==> src/rtl/alu_div_seq.sv <==
// alu_div_seq: sequences a shared combinational ALU as a 4-bit unsigned restoring divider,
// producing one quotient bit per clock behind a start/busy/done handshake.
module alu_div_seq #(
    parameter int         W      = 4,
    parameter logic [4:0] F_SUB  = 5'b00011,
    parameter logic [4:0] F_IDLE = 5'b00000
) (
    input  logic         clk,
    input  logic         rst_n,
    input  logic         start,
    input  logic [W-1:0] dividend,
    input  logic [W-1:0] divisor,
    output logic         busy,
    output logic         done,
    output logic         div_by_zero,
    output logic [W-1:0] quotient,
    output logic [W-1:0] remainder,
    output logic [W-1:0] alu_a,
    output logic [W-1:0] alu_b,
    output logic [4:0]   alu_f,
    input  logic [W-1:0] alu_y
);
    typedef enum logic [1:0] {IDLE, RUN, DONE} state_t;
    state_t                 state;
    logic [W-1:0]           r, q, d;
    logic [$clog2(W)-1:0]   cnt;
    logic [W:0]             s;
    logic                   ge;
    logic [W-1:0]           r_nx, q_nx;
    // Partial remainder shifted left with the next dividend bit; a set S[W] always means S >= D.
    always_comb begin
        s       = {r, q[cnt]};
        ge      = s >= {1'b0, d};
        r_nx    = ge ? alu_y : s[W-1:0];
        q_nx    = q;
        q_nx[cnt] = ge;
    end
    assign busy  = state == RUN;
    assign done  = state == DONE;
    assign alu_f = busy ? F_SUB : F_IDLE;
    assign alu_a = busy ? s[W-1:0] : '0;
    assign alu_b = busy ? d : '0;
    always_ff @(posedge clk or negedge rst_n) begin
        if (!rst_n) begin
            state       <= IDLE;
            r           <= '0;
            q           <= '0;
            d           <= '0;
            cnt         <= '0;
            quotient    <= '0;
            remainder   <= '0;
            div_by_zero <= 1'b0;
        end else begin
            case (state)
                IDLE: if (start) begin
                    d   <= divisor;
                    q   <= dividend;
                    r   <= '0;
                    cnt <= '1;
                    if (divisor == '0) begin
                        state       <= DONE;
                        quotient    <= '1;
                        remainder   <= dividend;
                        div_by_zero <= 1'b1;
                    end else begin
                        state       <= RUN;
                        div_by_zero <= 1'b0;
                    end
                end
                RUN: begin
                    r <= r_nx;
                    q <= q_nx;
                    if (cnt == '0) begin
                        state     <= DONE;
                        quotient  <= q_nx;
                        remainder <= r_nx;
                    end else begin
                        cnt <= cnt - 1'b1;
                    end
                end
                default: state <= IDLE;
            endcase
        end
    end
endmodule

==> config.mk <==
export PLATFORM = asap7
export DESIGN_NAME = alu_div_seq
export DESIGN_NICKNAME = d
export VERILOG_FILES = /design/src/rtl/alu_div_seq.sv
export SDC_FILE = /design/constraint.sdc
export NUM_CORES = 1
export LEC_CHECK = 0
export BUFFER_PORTS_ARGS = -buffer_cell BUFx2_ASAP7_75t_R
export CORE_MARGIN = 2
export CORE_UTILIZATION = 50
export CORNER = TC
export CTS_CLUSTER_DIAMETER = 50
export DETAILED_ROUTE_END_ITERATION = 7
export PLACE_DENSITY_LB_ADDON = 0.08
export SETUP_SLACK_MARGIN = 10.0
export SLEW_MARGIN = 20
export SYNTH_ARGS = -nofsm -noshare
export SYNTH_HDL_FRONTEND = slang
export SYNTH_SLANG_ARGS = --single-unit
==> constraint.sdc <==
# times in ps, capacitances in fF
create_clock -name clk -period 310 [get_ports clk]
set_input_delay 31 -clock clk [delete_from_list [all_inputs] [get_ports clk]]
set_output_delay 31 -clock clk [all_outputs]
set_load 2 [all_outputs]
# ---- Yosys cells after proc, flatten, opt, wreduce, memory -nomap -nowiden
# Index checks and enable logic that the tools add are counted.
# Widths: inputs -> output; s select.
dict set report totals {
  regBits 25
  input_bits 15
  out_inout_bits 24
  wordCells 57
}
dict set report op_classes {
  addsub 1
  magnitude_cmp 3
  eq_ne 6
  muxes 29
  reduce_logical 10
}
# cell n
set op_table {}
lappend op_table {{$mux 4} 11}
lappend op_table {{$pmux 4 s2} 4}
lappend op_table {{$mux 2} 6}
lappend op_table {{$pmux 2 s2} 2}
lappend op_table {{$ne 2x2->1 const B} 3}
lappend op_table {{$reduce_and 2->1} 3}
lappend op_table {{$ge 5x4->1} 1}
lappend op_table {{$bwmux 4} 1}
lappend op_table {{$logic_not 2->1} 2}
lappend op_table {{$logic_not 4->1} 1}
lappend op_table {{$reduce_and 4->1} 1}
lappend op_table {{$lt 2x3->1 const B} 1}
lappend op_table {{$mux 1} 3}
lappend op_table {{$reduce_and 3->1} 1}
lappend op_table {{$bmux 1 s2} 1}
lappend op_table {{$demux 1 s2} 1}
lappend op_table {{$eq 2x1->1 const B} 1}
lappend op_table {{$eq 2x2->1 const B} 1}
lappend op_table {{$ge 2x1->1 const B} 1}
lappend op_table {{$ne 2x1->1 const B} 1}
lappend op_table {{$reduce_bool 2->1} 1}
lappend op_table {{$sub 2x1->2 const B} 1}
lappend op_table {{$logic_and 1x1->1} 1}

# ---- Depth between registers and ports, before layout
# Gate-level depths: netlist (run 1).
dict set report logic_depth {
  word_depth 7
  mapped_depth 7
  mapped_depth_nobuf 7
}

# ---- Worst setup path before layout (run 1)
# No wires, ideal clock.
dict set report synth_timing {
  path_type {reg-to-reg}
  start {reg cnt[0]}
  end {reg remainder[0]}
  setup_time_ps 8.5
  t_arrival_ps 251.7
  t_required_ps 301.5
  path_slack_ps 49.7
  path_stages_with_launch 7
  path_buffers 0
  synth_period_minus_slack_ps 260.3
  cell_sequence {DFFASRHQNx1 > INVx4 > OA211x2 > OA21x2 > OA211x2 > AO21x1 > OA22x2}
}
dict set report synth_via {
  elab_chain_len 6
  elab_cells_between_ends 9
  cone_classes {order compare: 1; eq/ne: 1; mux: 5; reduce/logical: 2}
}
# element line_no
set synth_rtl {}
lappend synth_rtl {{from (decl)} 26} ;# logic [$clog2(W)-1:0] cnt;
lappend synth_rtl {{from (signal assigned)} 78} ;# cnt <= cnt - 1'b1;
lappend synth_rtl {{$bmux 1 s2} 32} ;# s = {r, q[cnt]};
lappend synth_rtl {{$mux 1 (not written as such)} 32}
lappend synth_rtl {{$ge 5x4->1} 33} ;# ge = s >= {1'b0, d};
lappend synth_rtl {{$mux 4} 34} ;# r_nx = ge ? alu_y : s[W-1:0];
lappend synth_rtl {{$mux 4} 73} ;# if (cnt == '0) begin
lappend synth_rtl {{$pmux 4 s2} 54} ;# case (state)
lappend synth_rtl {{to (signal assigned)} 63} ;# remainder <= dividend;
lappend synth_rtl {{to (signal assigned)} 76} ;# remainder <= r_nx;
lappend synth_rtl {{to (decl)} 17} ;# output logic [W-1:0] remainder,
# Parallel ways exist; a longest one is shown, timed or not. The select of a mux whose other input is x is not followed.
# A chain may end at the register's enable or synchronous reset.

# ---- Final worst setup path (run 1)
dict set report layout_timing {
  start {reg cnt[1]}
  end {out alu_a[0]}
}
dict set report layout_via {
  elab_chain_len 3
}
# element line_no
set layout_rtl {}
lappend layout_rtl {{$bmux 1 s2} 32}
lappend layout_rtl {{$mux 1 (not written as such)} 32}
lappend layout_rtl {{$mux 4} 41} ;# assign alu_a = busy ? s[W-1:0] : '0;
lappend layout_rtl {{to (decl)} 18} ;# output logic [W-1:0] alu_a,
# Every way passes these cells. The select of a mux whose other input is x is not followed.

==> results.toml, run 1 <==
[outcome]
status = "complete, no violations"

[setup_path]
critPathCaptureType = "output pin"
critPathLaunchType = "flop"
crit_chain = "BUFx6f, NAND2x1, OA211x2, OA21x2, BUFx2"
rr_startpoint = "cnt[1]"
setup.worst_path.class = "flop to output pin"
crit_path_max_incr_delay_ps = 73
arrival_ps = 251
reg2reg_slack_ps = 36
r2r_end = "remainder[2]"
crit_fanout = 9
reg2reg_depth = 7
crit_slowest_cell = "DFFASRHQNx1"
cp_data_required_time_ps = 279

[placement]
portBuffers = 35
pre_cts_ws_ps = 22.3
dpl.hpwl_um = 399
place_area_um2 = 26.2
gp_congestion = 0.524
dp_cells = 258

[die]
die_x_um = 10.6
dieHeight_um = 10.6
initial_utilization_pct = 53.4
dieArea_um2 = 111
core-area_um2 = 40.2
rows = 23
io_pins = 39

[route]
routed-via-count = 1659
drc_errors = 0
routed_wl_um = 495
m3WireLength_um = 245
ant_nets = 0
first_pass_iters = 4
viasPerCell = 6.12
wirelength_m2_um = 177
m4_length_um = 49
wire_per_inst_um = 1.83
drt-initial-drc-count = 47

[timing]
hold_violations = 0
rsz0062_at_grt = "no"
fin_ws_ps = 28.1
post-route-period-util_pct = 90.9
whs_ps = 3.04
worstMarginPinSlew_ps = 108
clock.fmax_mhz = 3550
fin_crit_ps = 282
slew-limit-headroom_pct = 66.2
fin_tns_setup_ps = 0
drv_slew = 0
finClkSkew_ps = 5.27
setup_viol = 0

[cells_and_area]
utilization_pct = 67.7
num_antenna_cells = 0
finalNonFillerCells = 271
drive_gt1_share_pct = 38.2
n_fill_cell = 254
stdcell_area_um2 = 27.3
finalNetCount = 241
area_growth_pct = 26.7

[yosys]
netlist_area_um2 = 21.5
ys_ff_latch = 25
synth_area_per_cell_um2 = 0.137
yosysSeqAreaShare_pct = 44.1
synth_cells = 157
synth_warnings = 1
synth_cell_types = 31

[power_and_ir_drop]
peakVddDrop_uv = 7060
p_leak_nw = 18.3
p_per_area_nw_per_um2 = 24400
fin_total_pwr_mw = 0.664

[clocking]
clockBufferDepth = 2
clock-sinks = 25
htreeDepth = 1
cts_made_buffers = 3
clkSlewWorstSetupHoldPaths_ps = 43
cts_tree = "built"
clk_latency_ps = 51
clock-root-buffer = "BUFx2"
cts_resized = 0

[job]
maxCapViolations = 0

[grt]
grt_pass1_vias = 1633
grt_start_max_net_pins = 26
grt_pass1_wl_um = 800
overflow = 0
grtUsageTotal_pct = 5.53

[min_path]
min_path_type = "input pin to async pin"
critical path, delay by kind of cell (launching register included):
kind | cells | cell delay, ps
AOI/OAI and AO/OA | 2 | 65
buffers and inverters | 2 | 49
DFF | 1 | 73
and+or+nand+nor | 1 | 12
per-layer routing:
layer  share of wire, %  global-route usage, %  up-vias
M1                    -                      -      641
M2                   36                   11.3      895
M3                   49                   11.3      100
M4                  9.9                   2.32       23
M5                  4.4                   1.86        0
M6                    0                      0        0
M7                    0                      0        -
cells in the mapped netlist, drive strengths merged:
cell	number	area, um2
DFFASRHQN	25	9.48
INV	23	1.08
AO21	17	1.50
AND3	13	1.14
OA21	13	1.33
BUF	11	0.816
NAND2	7	0.671
NOR2	7	0.612
AND2	5	0.437
AOI22	4	0.583
OR3	4	0.350
AOI21	3	0.350
OA211	3	0.350
OA31	3	0.656
OAI21	3	0.350
OR2	3	0.321
AO221	2	0.292
AO32	2	0.233
OAI22	2	0.292
OR4	2	0.204
AND4	1	0.102
AO22	1	0.131
OA22	1	0.146
TIEHI	1	0.0437
TIELO	1	0.0437
kinds of logic (layout without fill, tap and decap cells):
group                  after synthesis  after routing  share of synthesized area [%]
DFF                                 25             25                           44.1
other                                2             28                          0.407
buffers and inverters               34             76                           8.81
and+or+nand+nor                     42             42                           17.8
AOI/OAI and AO/OA                   54             54                           28.9
state kept, by name, summed over array words and instances (netlist names):
name	flops
state	2
cnt	2
quotient	4
div_by_zero	1
r	4
d	4
q	4
remainder	4
timing repair:
action / in CTS / in global routing
setup buffers: 3 / 3
hold endpoints to repair: 27 / 0
pin swaps: 0 / 0
endpoints found under the setup margin: 1 / 1
hold buffers: 3 / 0
cell usage in the layout (no fill, tap or decap), drive strengths merged:
cell | Yosys | layout
BUF | 11 | 53
DFFASRHQN | 25 | 25
TIEHI | 1 | 25
INV | 23 | 23
AO21 | 17 | 17
AND3 | 13 | 13
OA21 | 13 | 13
NOR2 | 7 | 7
NAND2 | 7 | 7
AND2 | 5 | 5
AOI22 | 4 | 4
OR3 | 4 | 4
OA211 | 3 | 3
OAI21 | 3 | 3
OA31 | 3 | 3
AOI21 | 3 | 3
TIELO | 1 | 3
OR2 | 3 | 3
OR4 | 2 | 2
OAI22 | 2 | 2
AO221 | 2 | 2
AO32 | 2 | 2
AO22 | 1 | 1
OA22 | 1 | 1
AND4 | 1 | 1
report_power, final:
part,internal (mW),leakage [nW],switching (mW)
Clock,0.0132,0.273,0.0289
Sequential,0.159,4.43,0.0357
Combinational,0.206,13.6,0.221
Total,0.378,18.3,0.285
worst max path at each step:
| stage | startpoint | end | slack, ps | cells past startpoint |
|---|---|---|---|---|
| 2_1_floorplan | cnt[0] | remainder[0] | 50 | 6 |
| 3_3_place_gp | cnt[1] | remainder[3] | 32 | 6 |
| 3_5_place_dp | cnt[1] | remainder[2] | 22 | 6 |
| 4_1_cts | cnt[0] | alu_a[0] | 18 | 4 |
| 5_1_grt | state[0] | alu_a[0] | 22 | 5 |
| 6_report | cnt[1] | alu_a[0] | 28 | 5 |
area by class of cell:
type	count	area [um2]	share of cell area (%)
multi-input cells	96	10.0	36.9
inverters	23	1.08	3.96
flip-flops and latches	25	9.48	34.8
tie cells	28	1.22	4.49
clock buffers	4	0.292	1.07
well taps	46	1.34	4.92
repair buffers	49	3.79	13.9
No activity file was read; power rests on OpenSTA's default activity.
==> run 2: changes to the inputs <==
--- a/config.mk
+++ b/config.mk
@@ -7,7 +7,7 @@
 export LEC_CHECK = 0
 export BUFFER_PORTS_ARGS = -buffer_cell BUFx2_ASAP7_75t_R
 export CORE_MARGIN = 2
-export CORE_UTILIZATION = 50
+export CORE_UTILIZATION = 45
 export CORNER = TC
 export CTS_CLUSTER_DIAMETER = 50
 export DETAILED_ROUTE_END_ITERATION = 7
==> run 2 against run 1 <==
Critical path depth decreased by 1; largest power group unchanged; cell count up 1.1%; clock skew rose by 1.1 ps; die area grew 6.8%.
==> results.toml, run 2 (same netlist as run 1, synthesis figures left out) <==
[outcome]
status = "complete, no violations"

[grt]
grtUsageTotal_pct = 4.95
overflow = 0
grt_pass1_vias = 1568
grt_pass1_wl_um = 789
grt_start_max_net_pins = 26

[route]
ant_nets = 0
drt-initial-drc-count = 14
viasPerCell = 6.09
drc_errors = 0
routed_wl_um = 489
first_pass_iters = 2
wire_per_inst_um = 1.78
routed-via-count = 1668

[die]
dieArea_um2 = 119
dieHeight_um = 10.9
io_pins = 39
initial_utilization_pct = 46.5
rows = 25
die_x_um = 10.9
core-area_um2 = 46.3

[timing]
setup_viol = 0
fin_tns_setup_ps = 0
fin_crit_ps = 287
clock.fmax_mhz = 3490
worstMarginPinSlew_ps = 112
finClkSkew_ps = 6.42
post-route-period-util_pct = 92.5
hold_violations = 0
slew-limit-headroom_pct = 64.9
rsz0062_at_grt = "no"
drv_slew = 0

[cells_and_area]
drive_gt1_share_pct = 37.9
final_cell_mix = "41 x BUFx2, 25 x DFFASRHQNx1, 25 x TIEHIx1"
n_fill_cell = 272
finalNetCount = 240
stdcell_area_um2 = 27.4
utilization_pct = 59.1
area_growth_pct = 27.2
num_antenna_cells = 0
final_common_cell = "BUFx2"

[clocking]
cts_tree = "built"
clock-root-buffer = "BUFx2"
cts_resized = 0
htreeDepth = 1
clockBufferDepth = 2
clock-sinks = 25
cts_made_buffers = 3
clk_latency_ps = 51
clkSlewWorstSetupHoldPaths_ps = 46

[setup_path]
setup.worst_path.class = "flop to output pin"
critPathTopFamily = "flip-flops"
r2r_end = "remainder[3]"
crit_path_max_incr_delay_ps = 97
arrival_ps = 256
crit_fanout = 9
cp_data_required_time_ps = 279
critPathBufInv = 1
reg2reg_depth = 6
reg2reg_slack_ps = 23
crit_chain = "NAND2x1, OA211x2, OA21x2, BUFx2"
crit_slowest_cell = "DFFASRHQNx1"
rr_startpoint = "cnt[1]"
critPathLaunchType = "flop"
critPathCaptureType = "output pin"

[power_and_ir_drop]
p_per_area_nw_per_um2 = 24500
intPower_mw = 0.386
combPwrFrac_pct = 62.6
p_clk_share_pct = 7.9
peakVddDrop_uv = 4510
switching_share_pct = 42.4
p_leak_nw = 18.4
sequentialPowerShare_pct = 29.5
switchingPower_mw = 0.284

[job]
maxCapViolations = 0

[placement]
gp_congestion = 0.521
portBuffers = 35
dpl.hpwl_um = 394
place_area_um2 = 26.4

[min_path]
min_path_type = "input pin to async pin"
run 2: changes by cell type in the layout (fill, tap and decap cells not counted), sizes merged:
cell / previous run / this run
BUF: 53 / 52
run 2: area by class of cell:
class	instances	area, um2	area share [%]
Clock buffer	4	0.423	1.55
Inverter	23	1.08	3.94
Multi-Input combinational cell	96	10.0	36.7
Sequential cell	25	9.48	34.6
Tap cell	50	1.46	5.33
Tie cell	28	1.22	4.48
Timing Repair Buffer	48	3.65	13.3
run 2: worst max path at each step:
| stage | startpoint | endpoint | slack [ps] | depth (start not counted) |
|---|---|---|---|---|
| 2_1_floorplan | cnt[0] | remainder[0] | 50 | 6 |
| 3_3_place_gp | cnt[1] | r[2] | 37 | 6 |
| 3_5_place_dp | cnt[1] | r[2] | 35 | 6 |
| 4_1_cts | state[0] | alu_b[2] | 14 | 5 |
| 5_1_grt | cnt[1] | alu_a[0] | 16 | 4 |
| 6_report | cnt[1] | alu_a[0] | 23 | 4 |
run 2: routing by layer:
metal	routed length, um	track usage, %	vias to the layer above
M4	44	2.09	22
M3	229	9.36	91
M6	0	0	0
M2	195	11.2	916
M1	-	-	639
M7	0	0	-
M5	19	1.50	0
run 2: power groups by stage:
stage	clock network [mW]	registers (mW)	logic, mW
6_report	0.0532	0.198	0.419
5_1_grt	0.0565	0.201	0.440
4_1_cts	0.0538	0.203	0.404
3_5_place_dp	0	0.207	0.402
3_3_place_gp	0	0.206	0.400
2_1_floorplan	0	0.200	0.323
run 2: worst register-to-register path: stages, from the launching register on:
cell	delay, ps
DFFASRHQNx1	97
BUFx3	39
OA21x2	26
OAI22x1	18
OA21x2	37
AND2x2	27
OA31x2	26
run 2: what timing repair did:
action,CTS,global route
hold buffers,3,0
hold endpoints to repair,27,0
endpoints found under the setup margin,0,5
setup buffers,0,4
run 2: per-stage QoR:
step / instances / hold slack [ps] / setup WS, ps / power, mW
floorplan: 183 / 9.84 / 49.7 / 0.523
CTS: 270 / 6.03 / 13.9 / 0.661
detailed placement: 263 / 52.8 / 34.9 / 0.609
global route: 274 / 5.18 / 16.2 / 0.698
finish: 274 / 4.32 / 23.4 / 0.670
global placement: 263 / 52.5 / 36.7 / 0.606
==> run 3: changes to the inputs <==
--- a/config.mk
+++ b/config.mk
@@ -6,7 +6,6 @@
 export NUM_CORES = 1
 export LEC_CHECK = 0
 export BUFFER_PORTS_ARGS = -buffer_cell BUFx2_ASAP7_75t_R
-export CORE_MARGIN = 2
 export CORE_UTILIZATION = 45
 export CORNER = TC
 export CTS_CLUSTER_DIAMETER = 50
==> run 3 against run 2 <==
Clock skew is 1.2 ps lower; critical path depth stayed put; routed wire length is 2.5% lower; die area is 33% lower; critical endpoint unchanged; largest cell class unchanged; setup slack worse by 1.2 ps; total power is 1.3% lower; combinational power hardly changed; sequential share of layout area is 0.074 points higher.
==> results.toml, run 3 (same netlist as run 1, synthesis figures left out) <==
[clocking]
clockBufferDepth = 2
clock-root-buffer = "BUFx2"
cts_tree = "built"
cts_made_buffers = 3
clock-sinks = 25
htreeDepth = 1
clk_latency_ps = 50
clkSlewWorstSetupHoldPaths_ps = 42

[timing]
drv_slew = 0
fin_ws_ps = 22.1
fin_crit_ps = 288
whs_ps = 5.14
worstMarginPinSlew_ps = 107
rsz0062_at_grt = "no"
finClkSkew_ps = 5.27
post-route-period-util_pct = 92.9
hold_violations = 0
setup_viol = 0
clock.fmax_mhz = 3470
slew-limit-headroom_pct = 66.4
fin_tns_setup_ps = 0

[route]
drt-initial-drc-count = 30
viasPerCell = 6.38
ant_nets = 0
drc_errors = 0
first_pass_iters = 2
wire_per_inst_um = 1.74
routed_wl_um = 477
routed-via-count = 1747

[cells_and_area]
num_antenna_cells = 0
finalNetCount = 240
area_growth_pct = 26.9
final_common_cell = "BUFx2"
final_cell_mix = "42 x BUFx2, 25 x DFFASRHQNx1, 25 x TIEHIx1"
drive_gt1_share_pct = 37.9

[placement]
pre_cts_ws_ps = 29.8
dpl.hpwl_um = 381
portBuffers = 35
gp_congestion = 0.507

[power_and_ir_drop]
p_per_area_nw_per_um2 = 24200
fin_total_pwr_mw = 0.662
p_leak_nw = 18.3
peakVddDrop_uv = 4610

[grt]
grt_pass1_vias = 1587
grt_start_max_net_pins = 26
grt_pass1_wl_um = 758
overflow = 0
grtUsageTotal_pct = 7.58

[setup_path]
setup.worst_path.class = "flop to output pin"
cp_data_required_time_ps = 279
arrival_ps = 257
critPathCaptureType = "output pin"
critPathLaunchType = "flop"
crit_fanout = 10

[die]
io_pins = 39
core-area_um2 = 46.3
rows = 25
initial_utilization_pct = 46.5
die_x_um = 8.91
dieArea_um2 = 79.4
dieHeight_um = 8.91

[job]
maxCapViolations = 0

[min_path]
min_path_type = "input pin to async pin"

[outcome]
status = "complete, no violations"
-- run 3: cell count changes in the layout (fill, tap and decap cells not counted) --
cell and delta:
BUFx2 +1, BUFx3 -1, BUFx6f +1, INVx2 -1, BUFx10 -1, INVx3 +1
-- run 3: through the flow --
step	utilization, %	area [um2]	cells
after floorplan	-	22.6	183
after global placement	56.6	26.2	261
after detailed placement	56.6	26.2	261
after CTS	57.7	26.7	268
after global routing	59.0	27.3	274
final	59.0	27.3	274
-- run 3: final cells by class --
class	count	area [um2]
repair buffers	48	3.70
inverters	23	1.09
flip-flops and latches	25	9.48
clock buffers	4	0.292
tie cells	28	1.22
fillers	275	19.0
multi-input cells	96	10.0
well taps	50	1.46
-- run 3: per-layer routing --
layer,track usage [%],vias to the layer above,wire length [um]
M5,1.92,0,16
M1,-,639,-
M2,16.4,979,169
M7,0,-,0
M6,0,0,0
M4,2.47,20,51
M3,15.9,109,239
-- run 3: worst paths after layout --
kind,from,to,slack (ps),cells past startpoint
min in group clk,divisor[1],d[1],12,3
max in group asynchronous,rst_n,d[2],276,2
max reg2reg,cnt[0],remainder[3],31,6
min reg2reg,div_by_zero,div_by_zero,55,1
max,state[1],alu_a[0],22,4
min,rst_n,quotient[2],5,2
-- run 3: critical path: stages, from the launching register on --
cell         delay [ps]
DFFASRHQNx1          93
NAND2x2              40
INVx2                26
OA21x2               25
BUFx2                22
-- run 3: timing repair --
item,4_1_cts,5_1_grt
hold buffers,3,0
gates resized for setup,0,1
setup buffers,0,6
hold endpoints to repair,27,0
endpoints found under the setup margin,0,3
-- run 3: power breakdown --
part	total (mW)	internal (mW)	switching (mW)
combinational	0.420	0.203	0.216
clock	0.0408	0.0132	0.0276
sequential	0.201	0.159	0.0419
total	0.662	0.376	0.286
